$ cat src/rtl/tt_serial_pkg.sv
// Shared types and helpers for the serial transmitter.
// State encoding, line levels and counter width helper.
package tt_serial_pkg;

  typedef enum logic [2:0] {
    IDLE,
    START,
    DATA,
    PARITY,
    STOP
  } state_t;

  localparam logic IDLE_LVL  = 1'b1;
  localparam logic START_LVL = 1'b0;

  // Bits needed to hold 0..n-1, never less than one.
  function automatic int cnt_w(input int n);
    return (n <= 2) ? 1 : $clog2(n);
  endfunction

endpackage

$ cat src/rtl/tt_bit_timer.sv
// Bit timer: counts CLKS_PER_BIT cycles per serial bit.
// Ports: clk, rst_n, load (restart count), en (count), tick (last cycle).
module tt_bit_timer
  import tt_serial_pkg::*;
#(
  parameter int CLKS_PER_BIT = 4
) (
  input  logic clk,
  input  logic rst_n,
  input  logic load,
  input  logic en,
  output logic tick
);

  localparam int CW = cnt_w(CLKS_PER_BIT);
  localparam logic [CW-1:0] LAST = CW'(CLKS_PER_BIT - 1);

  logic [CW-1:0] cnt;

  // With one clock per bit LAST is 0, so every enabled cycle ticks
  // and the count never moves off zero.
  assign tick = en && (cnt == LAST);

  always_ff @(posedge clk or negedge rst_n) begin
    if (!rst_n) begin
      cnt <= '0;
    end else if (load) begin
      cnt <= '0;
    end else if (tick) begin
      cnt <= '0;
    end else if (en) begin
      cnt <= cnt + 1'b1;
    end
  end

endmodule

$ cat src/rtl/tt_serial_tx.sv
// Serial transmitter: start, DATA_W bits LSB first, even parity, stops.
// Ports: clk, rst_n, data, send in; tx (line), busy, done (pulse) out.
module tt_serial_tx
  import tt_serial_pkg::*;
#(
  parameter int DATA_W       = 8,
  parameter int CLKS_PER_BIT = 4,
  parameter int PARITY_EN    = 0,
  parameter int STOP_BITS    = 1
) (
  input  logic              clk,
  input  logic              rst_n,
  input  logic [DATA_W-1:0] data,
  input  logic              send,
  output logic              tx,
  output logic              busy,
  output logic              done
);

  localparam int BW = cnt_w(DATA_W + 1);
  localparam logic [BW-1:0] LAST_DATA = BW'(DATA_W - 1);
  localparam logic [BW-1:0] LAST_STOP = BW'(STOP_BITS - 1);

  state_t            state;
  logic [DATA_W-1:0] shreg;
  logic              parity;
  logic [BW-1:0]     bit_cnt;
  logic              accept;
  logic              tick;

  assign accept = (state == IDLE) && send;

  tt_bit_timer #(
    .CLKS_PER_BIT(CLKS_PER_BIT)
  ) u_timer (
    .clk  (clk),
    .rst_n(rst_n),
    .load (accept),
    .en   (state != IDLE),
    .tick (tick)
  );

  always_ff @(posedge clk or negedge rst_n) begin
    if (!rst_n) begin
      state   <= IDLE;
      tx      <= IDLE_LVL;
      busy    <= 1'b0;
      done    <= 1'b0;
      shreg   <= '0;
      parity  <= 1'b0;
      bit_cnt <= '0;
    end else begin
      done <= 1'b0;
      unique case (state)
        IDLE: begin
          if (send) begin
            shreg   <= data;
            parity  <= ^data;
            bit_cnt <= '0;
            tx      <= START_LVL;
            busy    <= 1'b1;
            state   <= START;
          end
        end
        START: begin
          if (tick) begin
            tx      <= shreg[0];
            shreg   <= shreg >> 1;
            bit_cnt <= '0;
            state   <= DATA;
          end
        end
        DATA: begin
          if (tick) begin
            if (bit_cnt == LAST_DATA) begin
              bit_cnt <= '0;
              if (PARITY_EN != 0) begin
                tx    <= parity;
                state <= PARITY;
              end else begin
                tx    <= IDLE_LVL;
                state <= STOP;
              end
            end else begin
              tx      <= shreg[0];
              shreg   <= shreg >> 1;
              bit_cnt <= bit_cnt + 1'b1;
            end
          end
        end
        PARITY: begin
          if (tick) begin
            tx      <= IDLE_LVL;
            bit_cnt <= '0;
            state   <= STOP;
          end
        end
        STOP: begin
          if (tick) begin
            // bit_cnt now counts stop bits already sent.
            if (bit_cnt == LAST_STOP) begin
              busy  <= 1'b0;
              done  <= 1'b1;
              state <= IDLE;
            end else begin
              bit_cnt <= bit_cnt + 1'b1;
            end
          end
        end
        default: state <= IDLE;
      endcase
    end
  end

endmodule

$ cat config.mk
export PLATFORM = ihp-sg13g2
export DESIGN_NAME = tt_serial_tx
export DESIGN_NICKNAME = d
export VERILOG_FILES = /design/src/rtl/tt_serial_pkg.sv /design/src/rtl/tt_bit_timer.sv /design/src/rtl/tt_serial_tx.sv
export SDC_FILE = /design/constraint.sdc
export NUM_CORES = 1
export LEC_CHECK = 0
export BUFFER_PORTS_ARGS = -buffer_cell sg13g2_buf_4
export CORE_UTILIZATION = 35
export DETAILED_ROUTE_END_ITERATION = 6
export SLEW_MARGIN = 15
export SYNTH_ARGS = -nofsm -noshare
export SYNTH_HDL_FRONTEND = slang
export SYNTH_HIERARCHICAL = 1
export SYNTH_SLANG_ARGS = --single-unit
$ cat constraint.sdc
create_clock -name clk -period 1.45 [get_ports clk]
set_input_delay 0.29 -clock clk [delete_from_list [all_inputs] [get_ports clk]]
set_output_delay 0.29 -clock clk [all_outputs]
set_load 0.02 [all_outputs]
$ cat ihp-sg13g2_excerpts/config.mk
# Excerpt of ihp-sg13g2/config.mk
# The design's config.mk overrides what is set with ?=.
export DONT_USE_CELLS += \
sg13g2_lgcp_1 \
sg13g2_sighold \
sg13g2_slgcp_1 \
sg13g2_dfrbp_2
export IO_PLACER_V ?= Metal2
export IO_PLACER_H ?= Metal3
export CORE_MARGIN ?= 17.5
export PLACE_DENSITY ?= 0.65
export MIN_ROUTING_LAYER    ?= Metal2
export MAX_ROUTING_LAYER    ?= Metal5
$ cat ihp-sg13g2_excerpts/tech.lef
# Excerpt of ihp-sg13g2/lef/sg13g2_tech.lef
LAYER Metal1
  TYPE ROUTING ;
  DIRECTION HORIZONTAL ;
  PITCH 0.42 ;
  WIDTH 0.16 ;
END Metal1
LAYER Metal2
  TYPE ROUTING ;
  DIRECTION VERTICAL ;
  PITCH 0.48 ;
  WIDTH 0.20 ;
END Metal2
LAYER Metal3
  TYPE ROUTING ;
  DIRECTION HORIZONTAL ;
  PITCH 0.42 ;
  WIDTH 0.20 ;
END Metal3
LAYER Metal4
  TYPE ROUTING ;
  DIRECTION VERTICAL ;
  PITCH 0.48 ;
  WIDTH 0.20 ;
END Metal4
LAYER Metal5
  TYPE ROUTING ;
  DIRECTION HORIZONTAL ;
  PITCH 0.42 ;
  WIDTH 0.20 ;
END Metal5
# Excerpt of ihp-sg13g2/lef/sg13g2_stdcell.lef
SITE CoreSite
  CLASS CORE ;
  SIZE 0.48 BY 3.78 ;
END CoreSite
$ cat ihp-sg13g2_excerpts/setRC.tcl
# Excerpt of ihp-sg13g2/setRC.tcl
# Resistance in kohm and capacitance in pF, per um of wire. Final timing uses extracted values instead.
set_layer_rc -layer Metal2 -resistance 2.53519E-03 -capacitance 1.69121E-04
set_layer_rc -layer Metal3 -resistance 1.54329E-03 -capacitance 1.82832E-04
set_layer_rc -layer Metal4 -resistance 6.31424E-04 -capacitance 1.66454E-04
set_layer_rc -layer Metal5 -resistance 6.84051E-04 -capacitance 8.57431E-05
set_wire_rc -signal -resistance 2.07259E-03 -capacitance 1.73072E-04
set_wire_rc -clock -resistance 2.48603E-03 -capacitance 1.44812E-04
$ cat ihp-sg13g2_excerpts/cells.lib
/* An excerpt, not the whole library; the values are those that the flow read. Cells: for some kinds
   of gate, the type with the most instances after synthesis (run 1). It also covers part of the
   worst setup path after synthesis (run 1). Some of that path's arcs have their delay table, with
   only the index points near the path's slews and loads. Where several tables fit an arc's edges,
   the slowest sets its delay; tables that set no delay on this path are left out. Everything else
   is left out. */
/* ihp-sg13g2/lib/sg13g2_stdcell_typ_1p20V_25C.lib */
library (sg13g2_stdcell_typ_1p20V_25C) {
  delay_model : table_lookup;
  capacitive_load_unit (1,pf);
  leakage_power_unit : "1pW";
  time_unit : "1ns";
  voltage_unit : "1V";
  nom_temperature : 25;
  nom_voltage : 1.2;
  operating_conditions (sg13g2_stdcell_typ_1p20V_25C) {
    process : 1;
    temperature : 25;
    voltage : 1.2;
  }
  lu_table_template (TIMING_DELAY_7x7ds1) {
    variable_1 : input_net_transition;
    variable_2 : total_output_net_capacitance;
  }
  cell (sg13g2_a22oi_1) {
    area : 10.8486;
    pin (Y) {
      direction : "output";
      function : "!((A1*A2)+(B1*B2))";
      timing () {
        related_pin : "A2";
        timing_sense : negative_unate;
        timing_type : combinational;
        when : "(A1 * B1)";
        cell_rise (TIMING_DELAY_7x7ds1) {
          index_1 ("0.0186, 0.0966, 0.174");
          index_2 ("0.001, 0.0234");
          values ( \
            "0.0613914, 0.19217", \
            "0.0914372, 0.225951", \
            "0.110246, 0.254308" \
          );
        }
      }
    }
    pin (A1) {
      direction : "input";
      capacitance : 0.00310361;
      rise_capacitance : 0.00308057;
      fall_capacitance : 0.00312665;
    }
    pin (A2) {
      direction : "input";
      capacitance : 0.00309569;
      rise_capacitance : 0.00314706;
      fall_capacitance : 0.00304433;
    }
    pin (B1) {
      direction : "input";
      capacitance : 0.00303787;
      rise_capacitance : 0.00317505;
      fall_capacitance : 0.0029007;
    }
    pin (B2) {
      direction : "input";
      capacitance : 0.00301539;
      rise_capacitance : 0.00307879;
      fall_capacitance : 0.002952;
    }
  }
  cell (sg13g2_buf_16) {
    area : 45.36;
    pin (X) {
      direction : "output";
      function : "A";
      timing () {
        related_pin : "A";
        timing_sense : positive_unate;
        timing_type : combinational;
        cell_fall (TIMING_DELAY_7x7ds1) {
          index_1 ("0.0186, 0.0966");
          index_2 ("0.001, 0.3744");
          values ( \
            "0.0631229, 0.12956", \
            "0.100157, 0.167888" \
          );
        }
      }
    }
    pin (A) {
      direction : "input";
      capacitance : 0.0170499;
      rise_capacitance : 0.0173358;
      fall_capacitance : 0.016764;
    }
  }
  cell (sg13g2_dfrbpq_1) {
    area : 48.9888;
    cell_leakage_power : 510.516;
    pin (Q) {
      direction : "output";
      function : "IQ";
    }
    pin (CLK) {
      direction : "input";
      capacitance : 0.00276968;
      rise_capacitance : 0.00296935;
      fall_capacitance : 0.00253673;
    }
    pin (D) {
      direction : "input";
      capacitance : 0.00141962;
      rise_capacitance : 0.00140953;
      fall_capacitance : 0.00142972;
    }
    pin (RESET_B) {
      direction : "input";
      capacitance : 0.00508666;
      rise_capacitance : 0.00509659;
      fall_capacitance : 0.00507838;
    }
    ff (IQ,IQN) {
      clear : "RESET_B'";
      clocked_on : "CLK";
      next_state : "D";
    }
  }
  cell (sg13g2_inv_1) {
    area : 5.4432;
    pin (Y) {
      direction : "output";
      function : "!(A)";
      timing () {
        related_pin : "A";
        timing_sense : negative_unate;
        timing_type : combinational;
        cell_fall (TIMING_DELAY_7x7ds1) {
          index_1 ("0.0966, 0.174");
          index_2 ("0.001, 0.0234");
          values ( \
            "0.0396842, 0.11785", \
            "0.0504068, 0.151895" \
          );
        }
      }
    }
    pin (A) {
      direction : "input";
      capacitance : 0.00286745;
      rise_capacitance : 0.0029192;
      fall_capacitance : 0.00281571;
    }
  }
  cell (sg13g2_mux2_1) {
    area : 18.144;
    cell_leakage_power : 246.339;
    pin (X) {
      direction : "output";
      function : "(!S*A0)+(S*A1)";
      timing () {
        related_pin : "S";
        timing_sense : negative_unate;
        timing_type : combinational;
        when : "(A0 * !A1)";
        cell_fall (TIMING_DELAY_7x7ds1) {
          index_1 ("0.0186, 0.0966");
          index_2 ("0.001, 0.0234, 0.039");
          values ( \
            "0.138607, 0.204684, 0.240811", \
            "0.171992, 0.237997, 0.274246" \
          );
        }
      }
    }
    pin (A0) {
      direction : "input";
      capacitance : 0.00278055;
      rise_capacitance : 0.00282301;
      fall_capacitance : 0.00273808;
    }
    pin (A1) {
      direction : "input";
      capacitance : 0.00288461;
      rise_capacitance : 0.0029269;
      fall_capacitance : 0.00284232;
    }
    pin (S) {
      direction : "input";
      capacitance : 0.00505031;
      rise_capacitance : 0.00509659;
      fall_capacitance : 0.00500403;
    }
  }
  cell (sg13g2_nand2_1) {
    area : 7.2576;
    cell_leakage_power : 81.2456;
    pin (Y) {
      direction : "output";
      function : "!(A*B)";
    }
    pin (A) {
      direction : "input";
      capacitance : 0.00288593;
      rise_capacitance : 0.00292764;
      fall_capacitance : 0.00284422;
    }
    pin (B) {
      direction : "input";
      capacitance : 0.00297812;
      rise_capacitance : 0.00309603;
      fall_capacitance : 0.0028602;
    }
  }
  cell (sg13g2_nor2_1) {
    area : 7.2576;
    cell_leakage_power : 82.9235;
    pin (Y) {
      direction : "output";
      function : "!(A+B)";
    }
    pin (A) {
      direction : "input";
      capacitance : 0.00304068;
      rise_capacitance : 0.00301218;
      fall_capacitance : 0.00306918;
    }
    pin (B) {
      direction : "input";
      capacitance : 0.00291906;
      rise_capacitance : 0.00299277;
      fall_capacitance : 0.00284534;
    }
  }
}
Yosys cells after proc, flatten, opt, wreduce, memory -nomap -nowiden
Index checks and enable logic that the tools add are counted.
{ "totals": {"ff_bits": 20, "latchBits": 0, "ramBits": 0, "rom_bits": 0, "in_bits": 11, "out_inout_bits": 3, "elab_cells": 77, "mem_count": 0} }
{ "classes": {"n_addsub": 2, "mul": 0, "div_mod_pow": 0, "n_lt_le_gt_ge": 0, "n_eq_ne": 16, "shift": 0, "mux": 36, "bitwise": 0, "n_reduce_logical": 16} }
{ "op_table": {"columns": ["operator", "count"], "rows": [
  ["8-bit two-way mux", 4],
  ["4-bit two-way mux", 6],
  ["8-bit case mux with 3 select lines", 1],
  ["3-bit two-way mux", 7],
  ["2-bit != test (second input constant)", 9],
  ["4-bit case mux with 4 select lines", 1],
  ["3-bit case mux with 5 select lines", 1],
  ["1-bit two-way mux", 11],
  ["5-bit AND reduction", 2],
  ["3-bit nonzero test", 3],
  ["4-bit nonzero test", 2],
  ["7-bit AND reduction", 1],
  ["3-bit by 2-bit == test with 1-bit output (second input constant)", 2],
  ["2-bit two-way mux", 3],
  ["6-bit AND reduction", 1],
  ["4-bit by 1-bit adder with 4-bit output (second input constant)", 1],
  ["4-bit by 3-bit == test with 1-bit output (second input constant)", 1],
  ["4-bit zero test", 1],
  ["1-bit case mux with 4 select lines", 1],
  ["4-bit AND reduction", 1],
  ["3-bit by 1-bit == test with 1-bit output (second input constant)", 1],
  ["3-bit == test (second input constant)", 1],
  ["3-bit zero test", 1],
  ["2-bit by 1-bit adder with 2-bit output (second input constant)", 1],
  ["other kinds (6)", 7]
]} }

Logic depth before layout (Yosys ltp)
Gate-level depths: netlist (run 1).
{ "logic_depth": {"ltp_word": 4, "mapped_depth": 10, "mapped_depth_nobuf": 8} }

Modules after synthesis
The synthesis (run 1) kept the hierarchy.
{ "by_module_without_submodules": {"columns": ["mod", "n_inst", "cells_each", "area_each_um2", "seq_area_each_um2"], "rows": [
  ["tt_serial_tx", 1, 102, 1888.6, 881.8],
  ["tt_bit_timer", 1, 9, 172.4, 98.0]
]} }

Worst setup path after synthesis (run 1)
No wires, ideal clock.
{ "synth_path": {"path_type": "register to register", "from": "reg state[0]", "to": "reg shreg[7]", "setup_ps": 122, "arrival_time_ps": 1216, "required_time_ps": 1328, "path_slack_ps": 112, "stages_incl_launch_ff": 10, "n_path_buf": 2, "period_less_slack_ps": 1338, "path_cell_list": "dfrbpq_1 > buf_16 > nor3_1 > inv_1 > and2_1 > and2_1 > mux2_2 > a22oi_1 > buf_2 > mux2_1"} }
{ "synth_via": {"elab_chain_cells": 4, "word_cells_on_any_way": 12, "cone_classes": "eq/ne: 6; mux: 1; reduce/logical: 5"} }
{ "synth_rtl": {"columns": ["item", "line", "source"], "rows": [
  ["from (decl)", "tt_serial_tx.sv:24", "state_t state;"],
  ["from (signal assigned)", "tt_serial_tx.sv:45", "state <= IDLE;"],
  ["from (signal assigned)", "tt_serial_tx.sv:62", "state <= START;"],
  ["from (signal assigned)", "tt_serial_tx.sv:70", "state <= DATA;"],
  ["3-bit nonzero test *", "tt_serial_tx.sv:39", ".en (state != IDLE),"],
  ["1-bit logical AND *", "tt_bit_timer.sv:22", "assign tick = en && (cnt == LAST);"],
  ["named net tick", "tt_serial_tx.sv:29", "logic tick;"],
  ["2-bit != test (no line)", null, null],
  ["5-bit AND reduction (no line) *", null, null],
  ["to (signal assigned)", "tt_serial_tx.sv:57", "shreg <= data;"],
  ["to (signal assigned)", "tt_serial_tx.sv:68", "shreg <= shreg >> 1;"],
  ["to (signal assigned)", "tt_serial_tx.sv:86", "shreg <= shreg >> 1;"],
  ["to (decl)", "tt_serial_tx.sv:25", "logic [DATA_W-1:0] shreg;"]
]} }
Mark *: on every way through the listed nets, which the timed path passes. The rest lies on a longest branch.
A chain may end at the register's enable or synchronous reset.

Worst setup path in the final report (run 1)
{ "layout_path": {"from": "reg state[2]", "to": "reg bit_cnt[1]"} }
{ "layout_via": {"elab_chain_cells": 4, "word_cells_on_any_way": 16, "cone_classes": "eq/ne: 9; mux: 1; reduce/logical: 6"} }
{ "layout_rtl": {"columns": ["item", "line", "source"], "rows": [
  ["3-bit nonzero test *", "tt_serial_tx.sv:39", null],
  ["1-bit logical AND *", "tt_bit_timer.sv:22", null],
  ["named net tick", "tt_serial_tx.sv:29", null],
  ["2-bit by 1-bit != test with 1-bit output (no line) or 2-bit != test (tied branches)", null, null],
  ["6-bit AND reduction (no line) *", null, null],
  ["to (signal assigned)", "tt_serial_tx.sv:87", "bit_cnt <= bit_cnt + 1'b1;"],
  ["to (signal assigned)", "tt_serial_tx.sv:106", "bit_cnt <= bit_cnt + 1'b1;"],
  ["to (decl)", "tt_serial_tx.sv:27", "logic [BW-1:0] bit_cnt;"]
]} }
Marks and branches as above.

Cells and area after synthesis (run 1), for the excerpt's cell types
{ "synth_cell_usage": {"columns": ["cell", "count", "total_area_um2"], "rows": [
  ["dfrbpq_1", 20, 979.8],
  ["mux2_1", 16, 290.3],
  ["nor2_1", 8, 58.1],
  ["nand2_1", 7, 50.8],
  ["inv_1", 6, 32.7],
  ["a22oi_1", 4, 43.4],
  ["buf_16", 1, 45.4],
  ["types not in the excerpt (21)", 49, 560.6],
  ["all cells", 111, 2061.0]
]} }

Worst setup path after synthesis (run 1), arc by arc
No wires, ideal clock.
{ "synth_path_start": {"path_type": "register to register", "launch_clk_at_ns": 0.0000} }
{ "synth_path_arcs": {"columns": ["cell", "pins", "edges", "in_slew_ns", "load_cap_pF", "cell_delay_ns"], "rows": [
  ["dfrbpq_1", "CLK to Q", "rise to fall", 0.0000, 0.0168, 0.1839],
  ["buf_16", "A to X", "fall to fall", 0.0597, 0.0297, 0.0878],
  ["nor3_1", "C to Y", "fall to rise", 0.0229, 0.0087, 0.1251],
  ["inv_1", "A to Y", "rise to fall", 0.1461, 0.0076, 0.0738],
  ["and2_1", "B to X", "fall to fall", 0.0524, 0.0075, 0.0935],
  ["and2_1", "B to X", "fall to fall", 0.0349, 0.0194, 0.1157],
  ["mux2_2", "A1 to X", "fall to fall", 0.0690, 0.0030, 0.1425],
  ["a22oi_1", "A2 to Y", "fall to rise", 0.0374, 0.0027, 0.0784],
  ["buf_2", "A to X", "rise to rise", 0.0724, 0.0408, 0.1435],
  ["mux2_1", "S to X", "rise to fall", 0.0929, 0.0014, 0.1717]
]} }
{ "synth_path_end": {"arrival_time_ns": 1.2158, "required_time_ns": 1.3282, "path_slack_ns": 0.1124} }

==> flow_metrics.env, run 1 <==
export IMPL_status="finished clean"
export IMPL_cts_sinks=20
export IMPL_taps=0
export IMPL_dp_hpwl_um=2170
export IMPL_period_minus_slack_ns=1.33
export IMPL_tns_ns=0
export IMPL_final_area_um2=2270
export IMPL_yosysUniqueCellTypes=28
export IMPL_setup_viol=0
export IMPL_die_w_um=112
export IMPL_power_density_nw_per_um2=973
export IMPL_synthFlopType="dfrbpq_1"
export IMPL_cp_arrival_ns=1.41
export IMPL_htreeDepth=2
export IMPL_wl_per_cell_um=21.3
export IMPL_r2r_cells=9
export IMPL_netlist_area_um2=2060
export IMPL_firstDrtPassIters=4
export IMPL_seq_area_frac_synth_pct=47.5
export IMPL_crit_type="reg -> reg"
export IMPL_startpoint_type="register"
export IMPL_cp_end_kind="register"
export IMPL_skew_ns=0.00394
export IMPL_ioPinCount=14
export IMPL_numPortBuffers=13
export IMPL_yosys_warnings=4
export IMPL_grt_pass1_vias=823
export IMPL_coreArea_um2=5480
export IMPL_critPathRequiredTime_ns=1.53
export IMPL_dieArea_um2=12500
export IMPL_num_vias=786
export IMPL_clock_power_share_pct=11.2
export IMPL_crit_path_top_delay_cell="dfrbpq_1"
export IMPL_comb_power_share_pct=37.8
export IMPL_root_buffer="buf_4"
export IMPL_slew_violations=0
export IMPL_clk_latency_ns=0.19
export IMPL_gr_total_overflow=0
export IMPL_via_per_inst=5.91
export IMPL_ys_ff_latch=20
export IMPL_fmax_mhz=750
export IMPL_mostFrequentLayoutCells="dfrbpq_1 (20), buf_4 (18), mux2_1 (16), nor2_1 (8), buf_1 (8)"
export IMPL_drv_fanout=0
export IMPL_die_h_um=112
export IMPL_hold_viol=0
export IMPL_drtIter0Drc=34
export IMPL_p_int_uw=1650
export IMPL_swShare_pct=25.5
export IMPL_cp_num_cells=9
export IMPL_p_leak_uw=0.212
export IMPL_diodes=0
export IMPL_flow_area_growth_from_synthesis_pct=10.1
export IMPL_grt_max_degree=9
export IMPL_crit_top_cell="a21o_1"
export IMPL_slowest_delay_ns=0.19
export IMPL_path_buf_inv=2
export IMPL_drv_cap=0
export IMPL_rsz0062_at_grt="no"
export IMPL_cts_made_buffers=5
export IMPL_maxSlewHeadroom_pct=89.7
export IMPL_tritoncts="built"
export IMPL_drc=0
export IMPL_drive_above_1_share_pct=18.8
export IMPL_wl_um=2830
export IMPL_initial_utilization_pct=37.6
export IMPL_row_count=19
export IMPL_cts_max_path_buffers=2
export IMPL_pwr_share_seq_pct=51.0
export IMPL_grt_pass1_wl_um=4810
export IMPL_place_gp_congestion=0.492
export IMPL_dpl_cell_area_um2=2190
export IMPL_ir_worst_vdd_uv=7090
export IMPL_synth_area_per_cell_um2=18.6
export IMPL_globalRouteTotalUtil_pct=3.56
export IMPL_holdCritPathClass="in -> async"
export IMPL_finalNetCount=146
export IMPL_synth_nets=122
export IMPL_path_cells="nor3_1 > inv_1 > and2_1 > and2_2 > nor2b_1 > a22oi_1 > buf_2 > a21o_1 > a21o_1"
export IMPL_critPathMaxFanout=7
export IMPL_worst_slew_pin_slew_ns=0.259
export IMPL_crit_family="simple AND/OR/NAND/NOR gates"
export IMPL_ant_nets=0
export IMPL_clk_pin_slew_worst_paths_ns=0.04
export IMPL_fillers=343
export IMPL_final_common_cell="dfrbpq_1"
export IMPL_p_switching_uw=563
export IMPL_fin_crit_sh_pct=91.9
export IMPL_antenna_found_initial=0
export IMPL_postSynthCellCount=111
==> kinds of logic (layout without fill, tap and decap cells) <==
logic type	after synthesis	after routing	synth area share (%)
XOR/XNOR	1	1	0.704
multiplexers	17	17	15.1
AO/OA/AOI/OAI	22	22	12.0
flip-flops	20	20	47.5
AND/OR/NAND/NOR	38	38	16.5
buffers and inverters	13	35	8.28
==> metal layers <==
layer	wire [um]	share of wire, %	up-vias	track usage [%]
Metal1	-	-	448	-
Metal3	1370	48	4	6.20
Metal4	28	0.99	0	0
Metal2	1430	51	334	8.25
Metal5	0	0	-	0
==> cell type report <==
type | instances | area (um^2) | share of cell area (%)
sequential | 20 | 980 | 43.2
multi-input combinational | 78 | 913 | 40.2
timing repair buffer | 23 | 265 | 11.7
clock buffer | 5 | 72.6 | 3.20
inverter | 7 | 39.9 | 1.76
==> metrics by stage <==
stage / cells / setup WS, ns / power (uW) / util (%) / hold WS [ns]
6_report: 133 / 0.117 / 2210 / 41.4 / 0.297
5_1_grt: 133 / 0.0245 / 2360 / 41.4 / 0.288
4_1_cts: 132 / 0.0915 / 2230 / 41.2 / 0.298
3_5_place_dp: 127 / 0.108 / 1980 / 39.9 / 0.277
3_3_place_gp: 127 / 0.138 / 1960 / 39.9 / 0.286
2_1_floorplan: 111 / 0.112 / 1900 / - / 0.262
==> synth_stat cells (all sizes together), types with 2 or more instances <==
master / instances / area (um^2)
mux2: 17 / 310
buf: 6 / 131
a21oi: 7 / 68.9
nand2b: 5 / 50.8
a21o: 5 / 63.5
nor2: 8 / 58.1
nor2b: 4 / 36.3
or2: 2 / 18.1
a22oi: 4 / 43.4
o21ai: 3 / 27.2
and2: 4 / 36.3
or4: 2 / 29.0
nand2: 7 / 50.8
nand3: 2 / 18.1
nor3: 2 / 18.1
inv: 7 / 39.9
dfrbpq: 20 / 980
a221oi: 3 / 43.5
==> power groups by stage <==
stage	registers (uW)	logic (uW)	clock network (uW)
2_1_floorplan	1120	785	0
3_3_place_gp	1130	823	0
3_5_place_dp	1140	843	0
4_1_cts	1130	840	254
5_1_grt	1150	930	276
6_report	1130	835	247
==> worst paths after layout <==
check | endpoint | from | slack (ns)
worst max-delay path | bit_cnt[1] | state[2] | 0.12
worst min-delay path | bit_cnt[1] | rst_n | 0.30
worst max register to register | bit_cnt[1] | state[2] | 0.12
worst min register to register | tx | tx | 0.30
max in group asynchronous | state[0] | rst_n | 0.86
min in group clk | state[0] | send | 0.30
==> flip-flops by register name, summed over array words and instances, names as in the netlist <==
signal and count:
bit_cnt 4, busy 1, done 1, shreg 8, state 3, tx 1
u_timer/cnt 2
==> worst reg2reg max path, stage delays in order, from the launching register on <==
cell and delay [ns]:
dfrbpq_1 0.19, nor3_1 0.14, inv_1 0.07, and2_1 0.10, and2_2 0.12, nor2b_1 0.08
a22oi_1 0.14, buf_2 0.15, a21o_1 0.13, a21o_1 0.10
==> timing repair <==
item	in CTS	in global routing
setup endpoints to repair	0	3
hold buffers	0	0
setup buffers	0	1
resized for setup	0	1
(Power assumes the default switching activity.)
==> inputs of run 2 (changes only) <==
Clock period 1.45 ns to 1.3 ns, I/O delays scaled along.
==> run 2 against run 1 <==
  * Sequential power grew 12%
  * Final area grew 4.4%
  * Power grew 17%
  * Critical path depth is the same
  * Combinational power grew 27%
  * Utilization grew 1.8 points
  * Wire length grew 7.6%
  * Die area is the same
  * Register-to-register slack lost 0.09 ns
  * Critical endpoint is now shreg[1]
  * First-iteration DRC count grew 62%
  * Critical path type unchanged
  * Clock skew shrank 0.0016 ns
  * Clock power grew 7%
==> flow_metrics.env, run 2 (same netlist as run 1, synthesis figures left out) <==
export IMPL_globalRouteTotalUtil_pct=3.76
export IMPL_drt_metal2_wl_um=1560
export IMPL_cts_sinks=20
export IMPL_htreeDepth=2
export IMPL_skew_ns=0.00237
export IMPL_worst_slew_pin_slew_ns=0.269
export IMPL_row_count=19
export IMPL_period_minus_slack_ns=1.27
export IMPL_coreArea_um2=5480
export IMPL_setup_viol=0
export IMPL_root_buffer="buf_4"
export IMPL_via_per_inst=5.96
export IMPL_slew_violations=0
export IMPL_wl_per_cell_um=21.4
export IMPL_dp_slack_ns=0.0130
export IMPL_gr_total_overflow=0
export IMPL_clk_latency_ns=0.18
export IMPL_ir_worst_vdd_uv=7940
export IMPL_rr_startpoint="state[0]"
export IMPL_place_gp_congestion=0.476
export IMPL_ff2ff_setup_slack_ns=0.03
export IMPL_largest_register="shreg"
export IMPL_grt_pass1_vias=863
export IMPL_drv_cap=0
export IMPL_setup_ws_ns=0.0275
export IMPL_firstDrtPassIters=4
export IMPL_taps=0
export IMPL_layout_cells_non_filler=142
export IMPL_tritoncts="built"
export IMPL_dp_cells=130
export IMPL_final_common_cell="buf_4"
export IMPL_numPortBuffers=13
export IMPL_crit_top_cell="and2_2"
export IMPL_critPathMaxFanout=8
export IMPL_flow_area_growth_from_synthesis_pct=15.0
export IMPL_drtIter0Drc=55
export IMPL_rsz0062_at_grt="yes"
export IMPL_hold_end="state[0]"
export IMPL_p_leak_uw=0.206
export IMPL_tns_ns=0
export IMPL_ioPinCount=14
export IMPL_die_h_um=112
export IMPL_dieArea_um2=12500
export IMPL_dp_hpwl_um=2330
export IMPL_top_regs="shreg (8), bit_cnt (4), state (3)"
export IMPL_slowest_delay_ns=0.19
export IMPL_r2r_cells=9
export IMPL_multi_input_area_um2=922
export IMPL_grt_pass1_wl_um=5120
export IMPL_ant_nets=0
export IMPL_regArea_um2=985
export IMPL_dr_wl_metal3_um=1400
export IMPL_path_cells="nor3_2 > inv_2 > and2_2 > and2_2 > buf_1 > mux2_2 > a22oi_1 > buf_8 > mux2_1"
export IMPL_hold_viol=0
export IMPL_wl_um=3040
export IMPL_critPathRequiredTime_ns=1.37
export IMPL_cp_end_kind="register"
export IMPL_min_from="send"
export IMPL_holdCritPathClass="in -> reg"
export IMPL_antenna_found_initial=0
export IMPL_hold_buffers=0
export IMPL_drive_above_1_share_pct=23.2
export IMPL_drv_fanout=0
export IMPL_mostFrequentLayoutCells="buf_4 (18), dfrbpq_1 (17), mux2_1 (16), buf_1 (16), nor2_1 (8)"
export IMPL_fillers=347
export IMPL_largest_reg_flops=8
export IMPL_fmax_mhz=786
export IMPL_num_vias=847
export IMPL_power_density_nw_per_um2=1090
export IMPL_crit_type="reg -> reg"
export IMPL_fin_crit_sh_pct=97.9
export IMPL_grt_max_degree=9
export IMPL_finalNetCount=155
export IMPL_maxSlewHeadroom_pct=89.3
export IMPL_initial_utilization_pct=37.6
export IMPL_crit_path_top_delay_cell="dfrbpq_2"
export IMPL_drc=0
export IMPL_wl_metal4_um=74
export IMPL_cts_max_path_buffers=2
export IMPL_startpoint_type="register"
export IMPL_diodes=0
export IMPL_cts_made_buffers=5
export IMPL_status="finished clean"
export IMPL_clk_pin_slew_worst_paths_ns=0.04
export IMPL_cp_arrival_ns=1.34
export IMPL_holdPathStages=3
export IMPL_die_w_um=112
export IMPL_r2r_end="shreg[1]"
## run 2: cell count changes in the layout (fill, tap and decap cells not counted), moves of 2 or more
| cell | change |
|---|---|
| buf_1 | +8 |
| dfrbpq_2 | +3 |
| dfrbpq_1 | -3 |
| inv_1 | -2 |
| inv_2 | +2 |
## run 2: worst max-delay path, delay by kind of cell (launching register included)
family | cells | cell delay [ns]
AO/OA/AOI/OAI | 1 | 0.12
flip-flops | 1 | 0.19
multiplexers | 2 | 0.29
AND/OR/NAND/NOR | 3 | 0.31
buffers and inverters | 3 | 0.26
## run 2: worst max-delay path by stage
stage / end / depth (start not counted) / startpoint
floorplan: bit_cnt[3] / 10 / state[0]
global placement: bit_cnt[3] / 8 / state[0]
detailed placement: bit_cnt[3] / 8 / state[2]
CTS: bit_cnt[0] / 8 / state[2]
global route: shreg[1] / 9 / state[0]
finish: shreg[1] / 9 / state[0]
## run 2: cell type report
| class | count | share of cell area (%) |
|---|---|---|
| Sequential cell | 20 | 41.6 |
| Multi-Input combinational cell | 78 | 38.9 |
| Timing Repair Buffer | 32 | 14.6 |
| Clock buffer | 5 | 3.06 |
| Inverter | 7 | 1.84 |
## run 2: where the power goes
group	internal, uW	switching (uW)	total [uW]
logic	603	457	1060
registers	1170	85.6	1260
clock network	141	124	265
total	1920	666	2580
## run 2: layer usage
metal	up-vias	part of all wire [%]	track usage, %
Metal3	22	46	6.26
Metal5	-	0	0
Metal1	466	-	-
Metal2	359	51	9.09
Metal4	0	2.4	0
## run 2: what timing repair did
item / in CTS / in global routing
setup endpoints to repair: 2 / 13
resized for setup: 0 / 8
pin swaps: 1 / 8
setup buffers: 0 / 7
## run 2: through the flow
stage          total power [uW]  cell area (um^2)  utilization [%]  hold slack [ns]
6_report                   2580              2370             43.2            0.279
5_1_grt                    2760              2370             43.2            0.281
4_1_cts                    2540              2300             42.0            0.277
3_5_place_dp               2270              2230             40.7            0.286
3_3_place_gp               2240              2230             40.7            0.280
2_1_floorplan              2140              2070                -            0.262
==> inputs of run 3 (changes only) <==
Settings changed: BUFFER_PORTS_ARGS -buffer_cell sg13g2_buf_4 to -buffer_cell sg13g2_buf_2.
==> run 3 against run 2 <==
  * Final cell count shrank 1.4%
  * Register-to-register slack is essentially flat
  * Clock skew decreased by 0.0011 ns
  * Global-route usage rose by 0.22 points
  * Power increased by 2.3%
  * Clock power up 2%
  * Via count up 0.71%
  * Largest power group unchanged
  * Final area fell by 1.7%
  * Critical path depth unchanged
  * Worst hold slack better by 0.019 ns
==> flow_metrics.env, run 3 (same netlist as run 1, synthesis figures left out) <==
export IMPL_status="finished clean"
export IMPL_dp_cells=131
export IMPL_wl_per_cell_um=23.1
export IMPL_dieArea_um2=12500
export IMPL_largest_reg_flops=8
export IMPL_wl_um=3230
export IMPL_grt_pass1_wl_um=5360
export IMPL_dr_wl_metal3_um=1450
export IMPL_startpoint="state[2]"
export IMPL_crit_type="reg -> reg"
export IMPL_worst_slew_pin_slew_ns=0.295
export IMPL_firstDrtPassIters=4
export IMPL_pwr_share_seq_pct=47.8
export IMPL_slew_violations=0
export IMPL_skew_ns=0.00130
export IMPL_mostFrequentLayoutCells="dfrbpq_1 (17), mux2_1 (16), buf_2 (13), buf_1 (13), nor2_1 (8)"
export IMPL_grt_pass1_vias=869
export IMPL_ioPinCount=14
export IMPL_layout_cells_non_filler=140
export IMPL_crit_path_top_delay_cell="or4_1"
export IMPL_drv_cap=0
export IMPL_drt_metal2_wl_um=1730
export IMPL_clock_power_share_pct=10.3
export IMPL_diodes=0
export IMPL_flow_area_growth_from_synthesis_pct=13.0
export IMPL_numPortBuffers=13
export IMPL_largest_register="shreg"
export IMPL_cts_max_path_buffers=2
export IMPL_drive_above_1_share_pct=24.3
export IMPL_cts_sinks=20
export IMPL_holdWs_ns=0.297
export IMPL_comb_power_share_pct=41.9
export IMPL_die_h_um=112
export IMPL_clk_pin_slew_worst_paths_ns=0.04
export IMPL_clk_latency_ns=0.19
export IMPL_fmax_mhz=794
export IMPL_power_density_nw_per_um2=1140
export IMPL_drtIter0Drc=112
export IMPL_place_gp_congestion=0.485
export IMPL_rr_startpoint="state[2]"
export IMPL_final_common_cell="dfrbpq_1"
export IMPL_ant_nets=0
export IMPL_die_w_um=112
export IMPL_initial_utilization_pct=37.6
export IMPL_cp_end_kind="register"
export IMPL_row_count=19
export IMPL_maxSlewHeadroom_pct=88.2
export IMPL_utilization_pct=42.5
export IMPL_holdCritPathClass="in -> async"
export IMPL_cp_arrival_ns=1.33
export IMPL_startpoint_type="register"
export IMPL_top_layer="Metal4"
export IMPL_via_per_inst=6.09
export IMPL_cts_made_buffers=5
export IMPL_ir_worst_vdd_uv=9000
export IMPL_wl_metal4_um=48
export IMPL_coreArea_um2=5480
export IMPL_critPathRequiredTime_ns=1.37
export IMPL_hold_viol=0
export IMPL_critPathMaxFanout=8
export IMPL_num_vias=853
export IMPL_setup_viol=0
export IMPL_globalRouteTotalUtil_pct=3.98
export IMPL_root_buffer="buf_4"
export IMPL_ff2ff_setup_slack_ns=0.04
export IMPL_grt_max_degree=9
export IMPL_tritoncts="built"
export IMPL_gr_total_overflow=0
export IMPL_fin_crit_sh_pct=96.8
export IMPL_top_regs="shreg (8), bit_cnt (4), state (3)"
export IMPL_drc=0
export IMPL_p_int_uw=1960
export IMPL_p_leak_uw=0.211
export IMPL_antenna_found_initial=0
export IMPL_drv_fanout=0
export IMPL_dp_hpwl_um=2340
export IMPL_finalNetCount=153
export IMPL_htreeDepth=2
export IMPL_p_switching_uw=687
export IMPL_period_minus_slack_ns=1.26
export IMPL_path_cells="nor3_2 > inv_2 > and2_2 > and2_2 > inv_2 > or4_1 > buf_8 > a221oi_1 > a21o_1"
export IMPL_swShare_pct=26.0
export IMPL_slowest_delay_ns=0.23
export IMPL_taps=0
[run 3: changes by cell type in the layout (fill, tap and decap cells not counted)]
cell	before	now
buf_1	16	13
buf_2	2	13
buf_8	1	4
buf_4	18	5
[run 3: path summary, 6_finish.rpt]
path	cells after the start	end
min reg2reg	2	busy
max in group asynchronous	2	u_timer/cnt[0]
max reg2reg	9	bit_cnt[2]
max	9	bit_cnt[2]
min in group clk	2	busy
min	1	bit_cnt[0]
[run 3: final cells by class]
type                    instances  area [um^2]
fillers                       335         3150
flip-flops and latches         20          985
multi-input cells              78          922
repair buffers                 30          307
clock buffers                   5         72.6
inverters                       7         43.5
[run 3: critical path: cells and delay by family, from the launching register on]
family                 cells  cell delay (ns)
buffers and inverters      3             0.18
AOI/OAI and AO/OA          2             0.26
and+or+nand+nor            4             0.51
DFF                        1             0.19
[run 3: repair_timing]
item	4_1_cts	5_1_grt
endpoints found under the setup margin	1	12
hold buffers	0	0
setup buffers	0	4
pin swaps	1	5
resized for setup	0	8
[run 3: layer usage]
| metal | vias up | track usage [%] |
|---|---|---|
| Metal2 | 378 | 10.7 |
| Metal4 | 0 | 0 |
| Metal1 | 465 | - |
| Metal5 | - | 0 |
| Metal3 | 10 | 5.85 |
[run 3: metrics by stage]
stage / instance area, um^2 / worst slack [ns] / setup TNS, ns / power, uW
3_5_place_dp: 2180 / 0.0141 / 0 / 2290
5_1_grt: 2330 / -0.00861 / -0.00861 / 2800
2_1_floorplan: 2070 / 0.0129 / 0 / 2140
4_1_cts: 2260 / 0.0117 / 0 / 2570
6_report: 2330 / 0.0410 / 0 / 2640
3_3_place_gp: 2180 / 0.0655 / 0 / 2250
[run 3: power groups by stage]
stage	combinational, uW	clock (uW)	sequential [uW]
finish	1110	271	1270
global route	1210	302	1290
CTS	1030	283	1260
detailed placement	1020	0	1270
global placement	991	0	1260
floorplan	891	0	1240
